<file path="config.mk">
export PLATFORM = asap7
export DESIGN_NAME = id_issue_unit
export DESIGN_NICKNAME = d
export VERILOG_FILES = /design/src/rtl/id_issue_unit.sv
export SDC_FILE = /design/constraint.sdc
export NUM_CORES = 2
export LEC_CHECK = 0
export BUFFER_PORTS_ARGS = -buffer_cell BUFx2_ASAP7_75t_R
export CORE_MARGIN = 1.2
export CORE_UTILIZATION = 26
export CORNER = BC
export CTS_BUF_LIST = BUFx16f_ASAP7_75t_R
export CTS_CLUSTER_DIAMETER = 25
export CTS_CLUSTER_SIZE = 20
export DETAILED_ROUTE_END_ITERATION = 10
export PLACE_DENSITY_LB_ADDON = 0.3
export SKIP_CTS_REPAIR_TIMING = 1
export SYNTH_ARGS = -nofsm -noshare
export SYNTH_HDL_FRONTEND = slang
export SYNTH_SLANG_ARGS = --single-unit
</file>
<file path="constraint.sdc">
# times in ps, capacitances in fF
create_clock -name clk -period 500 [get_ports clk]
set_input_delay 25 -clock clk [delete_from_list [all_inputs] [get_ports clk]]
set_output_delay 25 -clock clk [all_outputs]
set_load 0.5 [all_outputs]
</file>
<file path="src/rtl/id_issue_unit.sv">
// ---------------------------------------------------------------------------
// id_issue_unit: RV32 decode/issue stage with regfile, load scoreboard,
// operand forwarding, ID branch resolution; optional ID_STALL_CNT_EN counter.
// Revision: 1.0
// ---------------------------------------------------------------------------
`default_nettype none

module id_issue_unit #(
  parameter int DWIDTH   = 32,
  parameter int PC_WIDTH = 32,
  parameter int RA_WIDTH = 5,
  parameter int NUM_FWD  = 2
) (
  input  logic                         clk,
  input  logic                         rst,
  input  logic                         in_valid,
  output logic                         in_ready,
  input  logic [PC_WIDTH-1:0]          in_pc,
  input  logic [RA_WIDTH-1:0]          in_rs1,
  input  logic [RA_WIDTH-1:0]          in_rs2,
  input  logic [RA_WIDTH-1:0]          in_rd,
  input  logic                         in_use_rs1,
  input  logic                         in_use_rs2,
  input  logic                         in_wb_en,
  input  logic                         in_long_lat,
  input  logic                         in_branch,
  input  logic                         in_jump,
  input  logic                         in_jalr,
  input  logic [2:0]                   in_func3,
  input  logic [DWIDTH-1:0]            in_imm,
  input  logic [NUM_FWD-1:0]           fwd_valid,
  input  logic [NUM_FWD*RA_WIDTH-1:0]  fwd_rd,
  input  logic [NUM_FWD*DWIDTH-1:0]    fwd_data,
  input  logic                         wb_en,
  input  logic [RA_WIDTH-1:0]          wb_rd,
  input  logic [DWIDTH-1:0]            wb_data,
  output logic                         out_valid,
  input  logic                         out_ready,
  output logic [PC_WIDTH-1:0]          out_pc,
  output logic [DWIDTH-1:0]            out_imm,
  output logic [DWIDTH-1:0]            out_rs1_data,
  output logic [DWIDTH-1:0]            out_rs2_data,
  output logic [RA_WIDTH-1:0]          out_rd,
  output logic                         out_wb_en,
  output logic                         out_long_lat,
  output logic                         redirect_valid,
  output logic [PC_WIDTH-1:0]          redirect_pc,
  output logic [31:0]                  stall_cycles
);

  localparam int NREGS = 2**RA_WIDTH;

  typedef enum logic [0:0] {ST_RUN = 1'b0, ST_REDIRECT = 1'b1} state_t;

  state_t                state_q, state_d;
  logic [DWIDTH-1:0]     rf_q [NREGS];
  logic [NREGS-1:0]      sb_q, sb_d;
  logic                  out_valid_q;
  logic [PC_WIDTH-1:0]   out_pc_q;
  logic [DWIDTH-1:0]     out_imm_q, out_rs1_q, out_rs2_q;
  logic [RA_WIDTH-1:0]   out_rd_q;
  logic                  out_wb_en_q, out_long_lat_q;
  logic                  redirect_valid_q, redirect_valid_d;
  logic [PC_WIDTH-1:0]   redirect_pc_q, redirect_pc_d;

  logic [DWIDTH-1:0]     rs1_val, rs2_val;
  logic                  blk_rs1, blk_rs2, blk_rd, hazard, issue, taken;
  logic [PC_WIDTH-1:0]   target;

  // Priority: x0, then lowest-index forward source, then wb bypass, then regfile.
  function automatic logic [DWIDTH-1:0] sel_operand(
    input logic [RA_WIDTH-1:0]         rs,
    input logic [DWIDTH-1:0]           rf_val,
    input logic [NUM_FWD-1:0]          fv,
    input logic [NUM_FWD*RA_WIDTH-1:0] frd,
    input logic [NUM_FWD*DWIDTH-1:0]   fdat,
    input logic                        wen,
    input logic [RA_WIDTH-1:0]         wrd,
    input logic [DWIDTH-1:0]           wdat
  );
    logic [DWIDTH-1:0] r;
    r = rf_val;
    if (wen && (wrd == rs)) r = wdat;
    for (int i = NUM_FWD-1; i >= 0; i--) begin
      if (fv[i] && (frd[i*RA_WIDTH +: RA_WIDTH] == rs)) r = fdat[i*DWIDTH +: DWIDTH];
    end
    if (rs == '0) r = '0;
    return r;
  endfunction

  assign rs1_val = sel_operand(in_rs1, rf_q[in_rs1], fwd_valid, fwd_rd, fwd_data, wb_en, wb_rd, wb_data);
  assign rs2_val = sel_operand(in_rs2, rf_q[in_rs2], fwd_valid, fwd_rd, fwd_data, wb_en, wb_rd, wb_data);

  assign blk_rs1 = in_use_rs1 && (in_rs1 != '0) && sb_q[in_rs1] && !(wb_en && (wb_rd == in_rs1));
  assign blk_rs2 = in_use_rs2 && (in_rs2 != '0) && sb_q[in_rs2] && !(wb_en && (wb_rd == in_rs2));
  assign blk_rd  = in_wb_en   && (in_rd  != '0) && sb_q[in_rd]  && !(wb_en && (wb_rd == in_rd));
  assign hazard  = blk_rs1 || blk_rs2 || blk_rd;

  assign in_ready = (state_q == ST_REDIRECT) || (!hazard && (!out_valid_q || out_ready));
  assign issue    = in_valid && in_ready && (state_q == ST_RUN);

  always_comb begin
    taken = 1'b0;
    case (in_func3)
      3'b000:  taken = (rs1_val == rs2_val);
      3'b001:  taken = (rs1_val != rs2_val);
      3'b100:  taken = ($signed(rs1_val) <  $signed(rs2_val));
      3'b101:  taken = ($signed(rs1_val) >= $signed(rs2_val));
      3'b110:  taken = (rs1_val <  rs2_val);
      3'b111:  taken = (rs1_val >= rs2_val);
      default: taken = 1'b0;
    endcase
  end

  always_comb begin
    target = (in_jalr ? PC_WIDTH'(rs1_val) : in_pc) + PC_WIDTH'(in_imm);
    if (in_jalr) target[0] = 1'b0;
  end

  always_comb begin
    state_d          = state_q;
    redirect_valid_d = 1'b0;
    redirect_pc_d    = redirect_pc_q;
    case (state_q)
      ST_RUN: begin
        if (issue && (in_jump || (in_branch && taken))) begin
          redirect_valid_d = 1'b1;
          redirect_pc_d    = target;
          state_d          = ST_REDIRECT;
        end
      end
      // The instruction seen here is the wrong-path one; it is consumed only.
      ST_REDIRECT: state_d = ST_RUN;
      default:     state_d = ST_RUN;
    endcase
  end

  always_comb begin
    sb_d = sb_q;
    if (wb_en) sb_d[wb_rd] = 1'b0;
    if (issue && in_wb_en && in_long_lat && (in_rd != '0)) sb_d[in_rd] = 1'b1;
  end

  always_ff @(posedge clk) begin
    if (rst) begin
      state_q          <= ST_RUN;
      sb_q             <= '0;
      redirect_valid_q <= 1'b0;
      redirect_pc_q    <= '0;
      for (int i = 0; i < NREGS; i++) rf_q[i] <= '0;
    end else begin
      state_q          <= state_d;
      sb_q             <= sb_d;
      redirect_valid_q <= redirect_valid_d;
      redirect_pc_q    <= redirect_pc_d;
      if (wb_en && (wb_rd != '0)) rf_q[wb_rd] <= wb_data;
    end
  end

  always_ff @(posedge clk) begin
    if (rst) begin
      out_valid_q    <= 1'b0;
      out_pc_q       <= '0;
      out_imm_q      <= '0;
      out_rs1_q      <= '0;
      out_rs2_q      <= '0;
      out_rd_q       <= '0;
      out_wb_en_q    <= 1'b0;
      out_long_lat_q <= 1'b0;
    end else if (issue) begin
      out_valid_q    <= 1'b1;
      out_pc_q       <= in_pc;
      out_imm_q      <= in_imm;
      out_rs1_q      <= rs1_val;
      out_rs2_q      <= rs2_val;
      out_rd_q       <= in_rd;
      out_wb_en_q    <= in_wb_en;
      out_long_lat_q <= in_long_lat;
    end else if (out_ready && out_valid_q) begin
      out_valid_q    <= 1'b0;
    end
  end

  assign out_valid      = out_valid_q;
  assign out_pc         = out_pc_q;
  assign out_imm        = out_imm_q;
  assign out_rs1_data   = out_rs1_q;
  assign out_rs2_data   = out_rs2_q;
  assign out_rd         = out_rd_q;
  assign out_wb_en      = out_wb_en_q;
  assign out_long_lat   = out_long_lat_q;
  assign redirect_valid = redirect_valid_q;
  assign redirect_pc    = redirect_pc_q;

`ifdef ID_STALL_CNT_EN
  logic [31:0] stall_q;

  always_ff @(posedge clk) begin
    if (rst) begin
      stall_q <= '0;
    end else if ((state_q == ST_RUN) && in_valid && !in_ready && (stall_q != '1)) begin
      stall_q <= stall_q + 32'd1;
    end
  end

  assign stall_cycles = stall_q;
`else
  assign stall_cycles = 32'd0;
`endif

endmodule

`default_nettype wire

</file>
[Word level (Yosys, flattened, before mapping)]
Memory sizes are Yosys's and may differ from the RTL's.
Index checks and enable logic that the tools add are counted.
Operators by class
  $add $sub $neg: 1
  magnitude comparators: 10
  equality and inequality tests: 14
  muxes and demuxes: 35
  bitwise gates (word level): 4
  reduce and logical (&&, ||, !) cells: 49
Operators with widths (count)
  2-to-1 mux 32 bit: 12
  >= comparator 32 bit: 2
  less-than comparator 32 bit: 2
  equality test 5 bit: 7
  adder 32 bit: 1
  bitwise AND 32 bit: 1
  equality test 32 bit: 1
  != test 32 bit: 1
  inverter 32 bit: 1
  OR 32 bit: 1
  OR reduction 32 bit: 1
  logical AND 1 bit: 28
  less-than comparator 5 x 6 -> 1 bit, second input constant: 4
  nonzero test 5 bit: 4
  binary-select mux 1 bit (select 5 bit): 3
  2-to-1 mux 1 bit: 15
  equality test 3 bit, second input constant: 4
  demux 1 bit (select 5 bit): 2
  >= comparator 5 x 1 -> 1 bit, second input constant: 2
  logical NOT 5 bit: 2
  one-hot mux 1 bit (6 select lines): 1
  logical NOT 1 bit: 5
  logical OR 1 bit: 5
  2-to-1 mux 5 bit: 1
  7 further kinds: 7
Storage, ports and cells
  register bits: 202
  RAM bits: 1024
  bits of input ports: 207
  logic and storage cells: 126
  memories kept: 1
Memories
  rf_q: depth 32, bits a word 32, read ports 2, clocked after Yosys merged registers in 0, write ports 32, RTL line 56  | logic [DWIDTH-1:0] rf_q [NREGS];

[Depth between registers and ports, before layout]
  depth in word-level cells: 15
  depth in mapped cells: 27
  mapped depth without buffers: 21

[Worst setup path after synthesis]
OpenSTA, ideal clock, no wires.
  kind: in2reg
  from: in in_rs1[0]
  to: reg redirect_pc_q[20] (netlist: redirect_pc[20])
  setup time: 10.1 ps
  arrival time: 540.8 ps
  required time: 489.9 ps
  slack: -50.9 ps
  cell stages on the path: 26
  path through: BUFx6f BUFx12f BUFx4f BUFx3 BUFx2 OA211x2 OR5x1 NAND2x1 OR4x1 OAI21x1 AO32x1 BUFx2 FAx1 INVx1 OA211x2 AO21x1 AO21x1 OA21x2 AO211x2 AO221x1 OA211x2 OR4x1 AO31x2 XOR2x2 OR3x1 OA211x2
On the way
  longest elaborated chain between the ends: 13
Ends and longest elaborated chain
  start, declared: RTL line 19  | input logic [RA_WIDTH-1:0] in_rs1,
  parallel branches: the longest is 13 deep, another holds memory (32 x 32 bit)
  end signal, assigned: RTL line 155  | redirect_pc_q <= redirect_pc_d;
  end, declared: RTL line 64  | logic [PC_WIDTH-1:0] redirect_pc_q, redirect_pc_d;
Several ways; the timed one is not identified. The select of a mux whose other input is x is not followed.
A chain may end at the register's enable or synchronous reset.

[Final worst setup path]
  from: in in_rs1[0]
  to: reg redirect_pc_q[26] (netlist: redirect_pc[26])
Same word-level chain as after synthesis.

==> flow_metrics.py <==
metrics = {
    "timing": {
        "worst_pin_slew_ps": 349,
        "fin_crit_sh": 1.02,
        "fmax_ghz": 1.96,
        "timing.slew.headroom": -0.0896,
        "setup_ws_ps": -8.99,
        "hold_violations": 0,
        "drv_slew": 12,
        "fin_skew_ps": 10.5,
        "setup_viol": 14,
        "fin_crit_ps": 509,
        "tns_ps": -65.1,
        "hold_slack_ps": 2.73,
        "rsz0062_at_grt": "yes",
    },
    "floorplan": {
        "io_pins": 409,
        "fp.dieW_um": 67.7,
        "chipHeight_um": 67.7,
        "rows": 241,
        "die_area_mm2": 0.00458,
        "core_area_mm2": 0.00424,
        "initial_core_util": 0.261,
    },
    "route": {
        "dr_wl_m4_um": 6090,
        "dr.max_layer_used": "M7",
        "viasPerCell": 9.28,
        "wl_m3_um": 20100,
        "ant_nets": 0,
        "vias": 96924,
        "totalWireLength_um": 43600,
        "drc": 0,
        "wirelength_m2_um": 16000,
        "dr.pass1.iters": 7,
        "drt_iter0_markers": 2448,
        "avgRoutedWirePerCell_um": 4.17,
    },
    "grt": {
        "grt_pass1_vias": 77343,
        "grt_overflow": 0,
        "grt_max_degree": 161,
        "grt_util_all_layers": 0.108,
        "grt_first_pass_wirelength_um": 57700,
    },
    "critical_path": {
        "cpPeakStageDelay_ps": 40,
        "path_class": "input pin to flip-flop",
        "cp.required_ps": 567,
        "start_kind": "input pin",
        "crit_arrival_ps": 576,
        "crit_chain": "BUFx8 > BUFx6f > BUFx6f > AND2x4 > AO21x1 > AO222x2 > OAI21x1 > OA211x2 > OA21x2 > XNOR2x2 > NAND2x1 > NOR2x1 > AO32x1 > AND4x1 > OR4x1 > XNOR2x1 > AO221x1 > BUFx3 > NAND2x2 > OA211x2",
        "cp-end-kind": "flip-flop",
        "critPathMaxFanout": 62,
        "slowest_stage": "AND2x4",
    },
    "clock_network": {
        "htreeDepth": 3,
        "clock_latency_ps": 84,
        "cts-root-buf": "BUFx16f",
        "clkSinkCount": 1193,
        "cts_tree": "done",
        "cts_buffers": 69,
        "clk_path_buf_depth": 3,
        "cts.clk_slew.worst_paths_ps": 13,
    },
    "logic_synthesis": {
        "ys_seq_area_frac": 0.314,
        "syn_avg_cell_area_um2": 0.122,
        "synthCells": 9113,
        "synth_top_area_share": 0.314,
        "yosysUniqueCellTypes": 54,
        "synth_warnings": 1,
        "ys_ff_latch": 1193,
        "ys_dominant_reg_cell": "DFFHQNx1",
        "ys_top_cells_by_area": "DFFHQNx1, OA211x2, OAI21x1, OA21x2, NAND2x1",
        "synth_area_leader_cell": "DFFHQNx1",
        "async_reset_ff_frac": 0,
        "netlist_area_mm2": 0.00111,
    },
    "status": {
        "status": "complete, but fails checks",
        "violations": "slew limit, setup timing",
    },
    "final_layout": {
        "syn_to_final_growth_pct": 9.61,
        "fin_nets": 9927,
        "drive_gt1_frac": 0.440,
        "n_antenna_cell": 0,
    },
    "pwr": {
        "p_leak_nw": 858,
        "intPower_w": 0.00623,
        "ir_worst_vdd_mv": 5.59,
        "switching_share": 0.299,
        "p_seq_frac": 0.429,
        "powerDensity_mw_per_mm2": 7310,
        "combPwrFrac": 0.270,
        "p_sw_w": 0.00266,
        "power_frac_clock": 0.301,
    },
    "place": {
        "gp_congestion": 0.631,
        "port_buffers": 376,
        "dp_hpwl_um": 31900,
    },
    "job": {
        "maxCapViolations": 0,
    },
    "hold_path": {
        "hold_path.class": "input pin to flip-flop",
    },
}
==> per-stage QoR <==
step / std cells / area, µm² / total power [W] / util / worst slack, ps
6_report: 10450 / 1220 / 0.00889 / 0.286 / -8.99
5_1_grt: 10450 / 1220 / 0.00906 / 0.286 / -8.72
4_1_cts: 10270 / 1200 / 0.00884 / 0.283 / -1.75
3_5_place_dp: 10193 / 1180 / 0.00626 / 0.277 / -54.1
3_3_place_gp: 10192 / 1180 / 0.00625 / 0.277 / -62.0
2_1_floorplan: 9144 / 1110 / 0.00561 / - / -23.3
==> critical path, delay by kind of cell <==
kind                   cells  cell delay, ps
buffers and inverters      4              96
AO/OA/AOI/OAI              8             196
AND/OR/NAND/NOR            6             125
XOR/XNOR                   2              45
==> final cells by class <==
type	count	area (µm²)
Tie cell	32	1.40
Fill cell	18493	3030
Multi-Input combinational cell	6197	655
Timing Repair Buffer	1462	132
Inverter	764	33.7
Sequential cell	1193	348
Tap cell	725	21.1
Clock inverter	6	0.846
Clock buffer	71	22.8
==> layout by cell type (no fill, tap or decap), types with 61 or more instances in the layout <==
cell type and instances:
BUFx16f 72, OA211x2 899, NAND2x1 801, OR3x1 365
OA21x2 1001, AO32x1 61, OR2x2 170, BUFx2 549
OAI21x1 879, AO22x1 71, INVx1 753, AND3x1 160
AOI22x1 65, DFFHQNx1 1193, NOR2x1 184, AO221x1 100
AO21x1 583, BUFx3 710, BUFx6f 196, AND2x2 383
==> state kept, by name, indices dropped and copies added (netlist names), 5 cells and up <==
register      count
redirect_pc      32
sb_q             32
out_rs1_data     32
out_rd            5
out_rs2_data     32
out_pc           32
out_imm          32
rf_q            992
==> kinds of logic after synthesis <==
logic type | after synthesis | share of synthesized area
and+or+nand+nor | 2195 | 0.176
xor gates and xnor gates | 100 | 0.0146
DFF | 1193 | 0.314
AOI/OAI and AO/OA | 3872 | 0.395
adders and majority gates | 30 | 0.00362
buffers and inverters | 1722 | 0.0972
other | 1 | 0.0000395
==> power by group through the flow <==
stage / Clock, W / Sequential (W) / Combinational (W)
detailed placement: 0 / 0.00393 / 0.00233
CTS: 0.00269 / 0.00382 / 0.00233
global route: 0.00278 / 0.00382 / 0.00246
floorplan: 0 / 0.00393 / 0.00168
global placement: 0 / 0.00393 / 0.00232
finish: 0.00268 / 0.00382 / 0.00240
==> per-layer routing <==
metal	vias up	GRT usage
M7	-	0.000778
M6	10	0.000280
M5	34	0.0221
M4	696	0.0439
M3	7745	0.212
M2	55325	0.246
M1	33114	-
==> cell usage after synthesis (all sizes together), types with 32 or more instances <==
library cell / n
DFFHQN: 1193
OA21: 1001
BUF: 958
OA211: 899
OAI21: 879
NAND2: 830
INV: 764
AO21: 584
AND2: 392
OR3: 367
NOR2: 184
OR2: 170
AND3: 160
AO221: 100
AO22: 71
AOI22: 65
AO32: 61
XNOR2: 53
XOR2: 47
AOI221: 42
AND4: 32
==> worst paths after layout <==
check,cells past startpoint,endpoint,slack (ps),from
worst max register to register,22,redirect_pc[28],2,rf_q[17][1]
worst max-delay path,20,redirect_pc[26],-9,in_rs1[0]
worst min register to register,1,sb_q[4],35,sb_q[4]
worst min-delay path,3,rf_q[16][2],3,wb_data[2]
No activity file was read; power rests on OpenSTA's default activity.
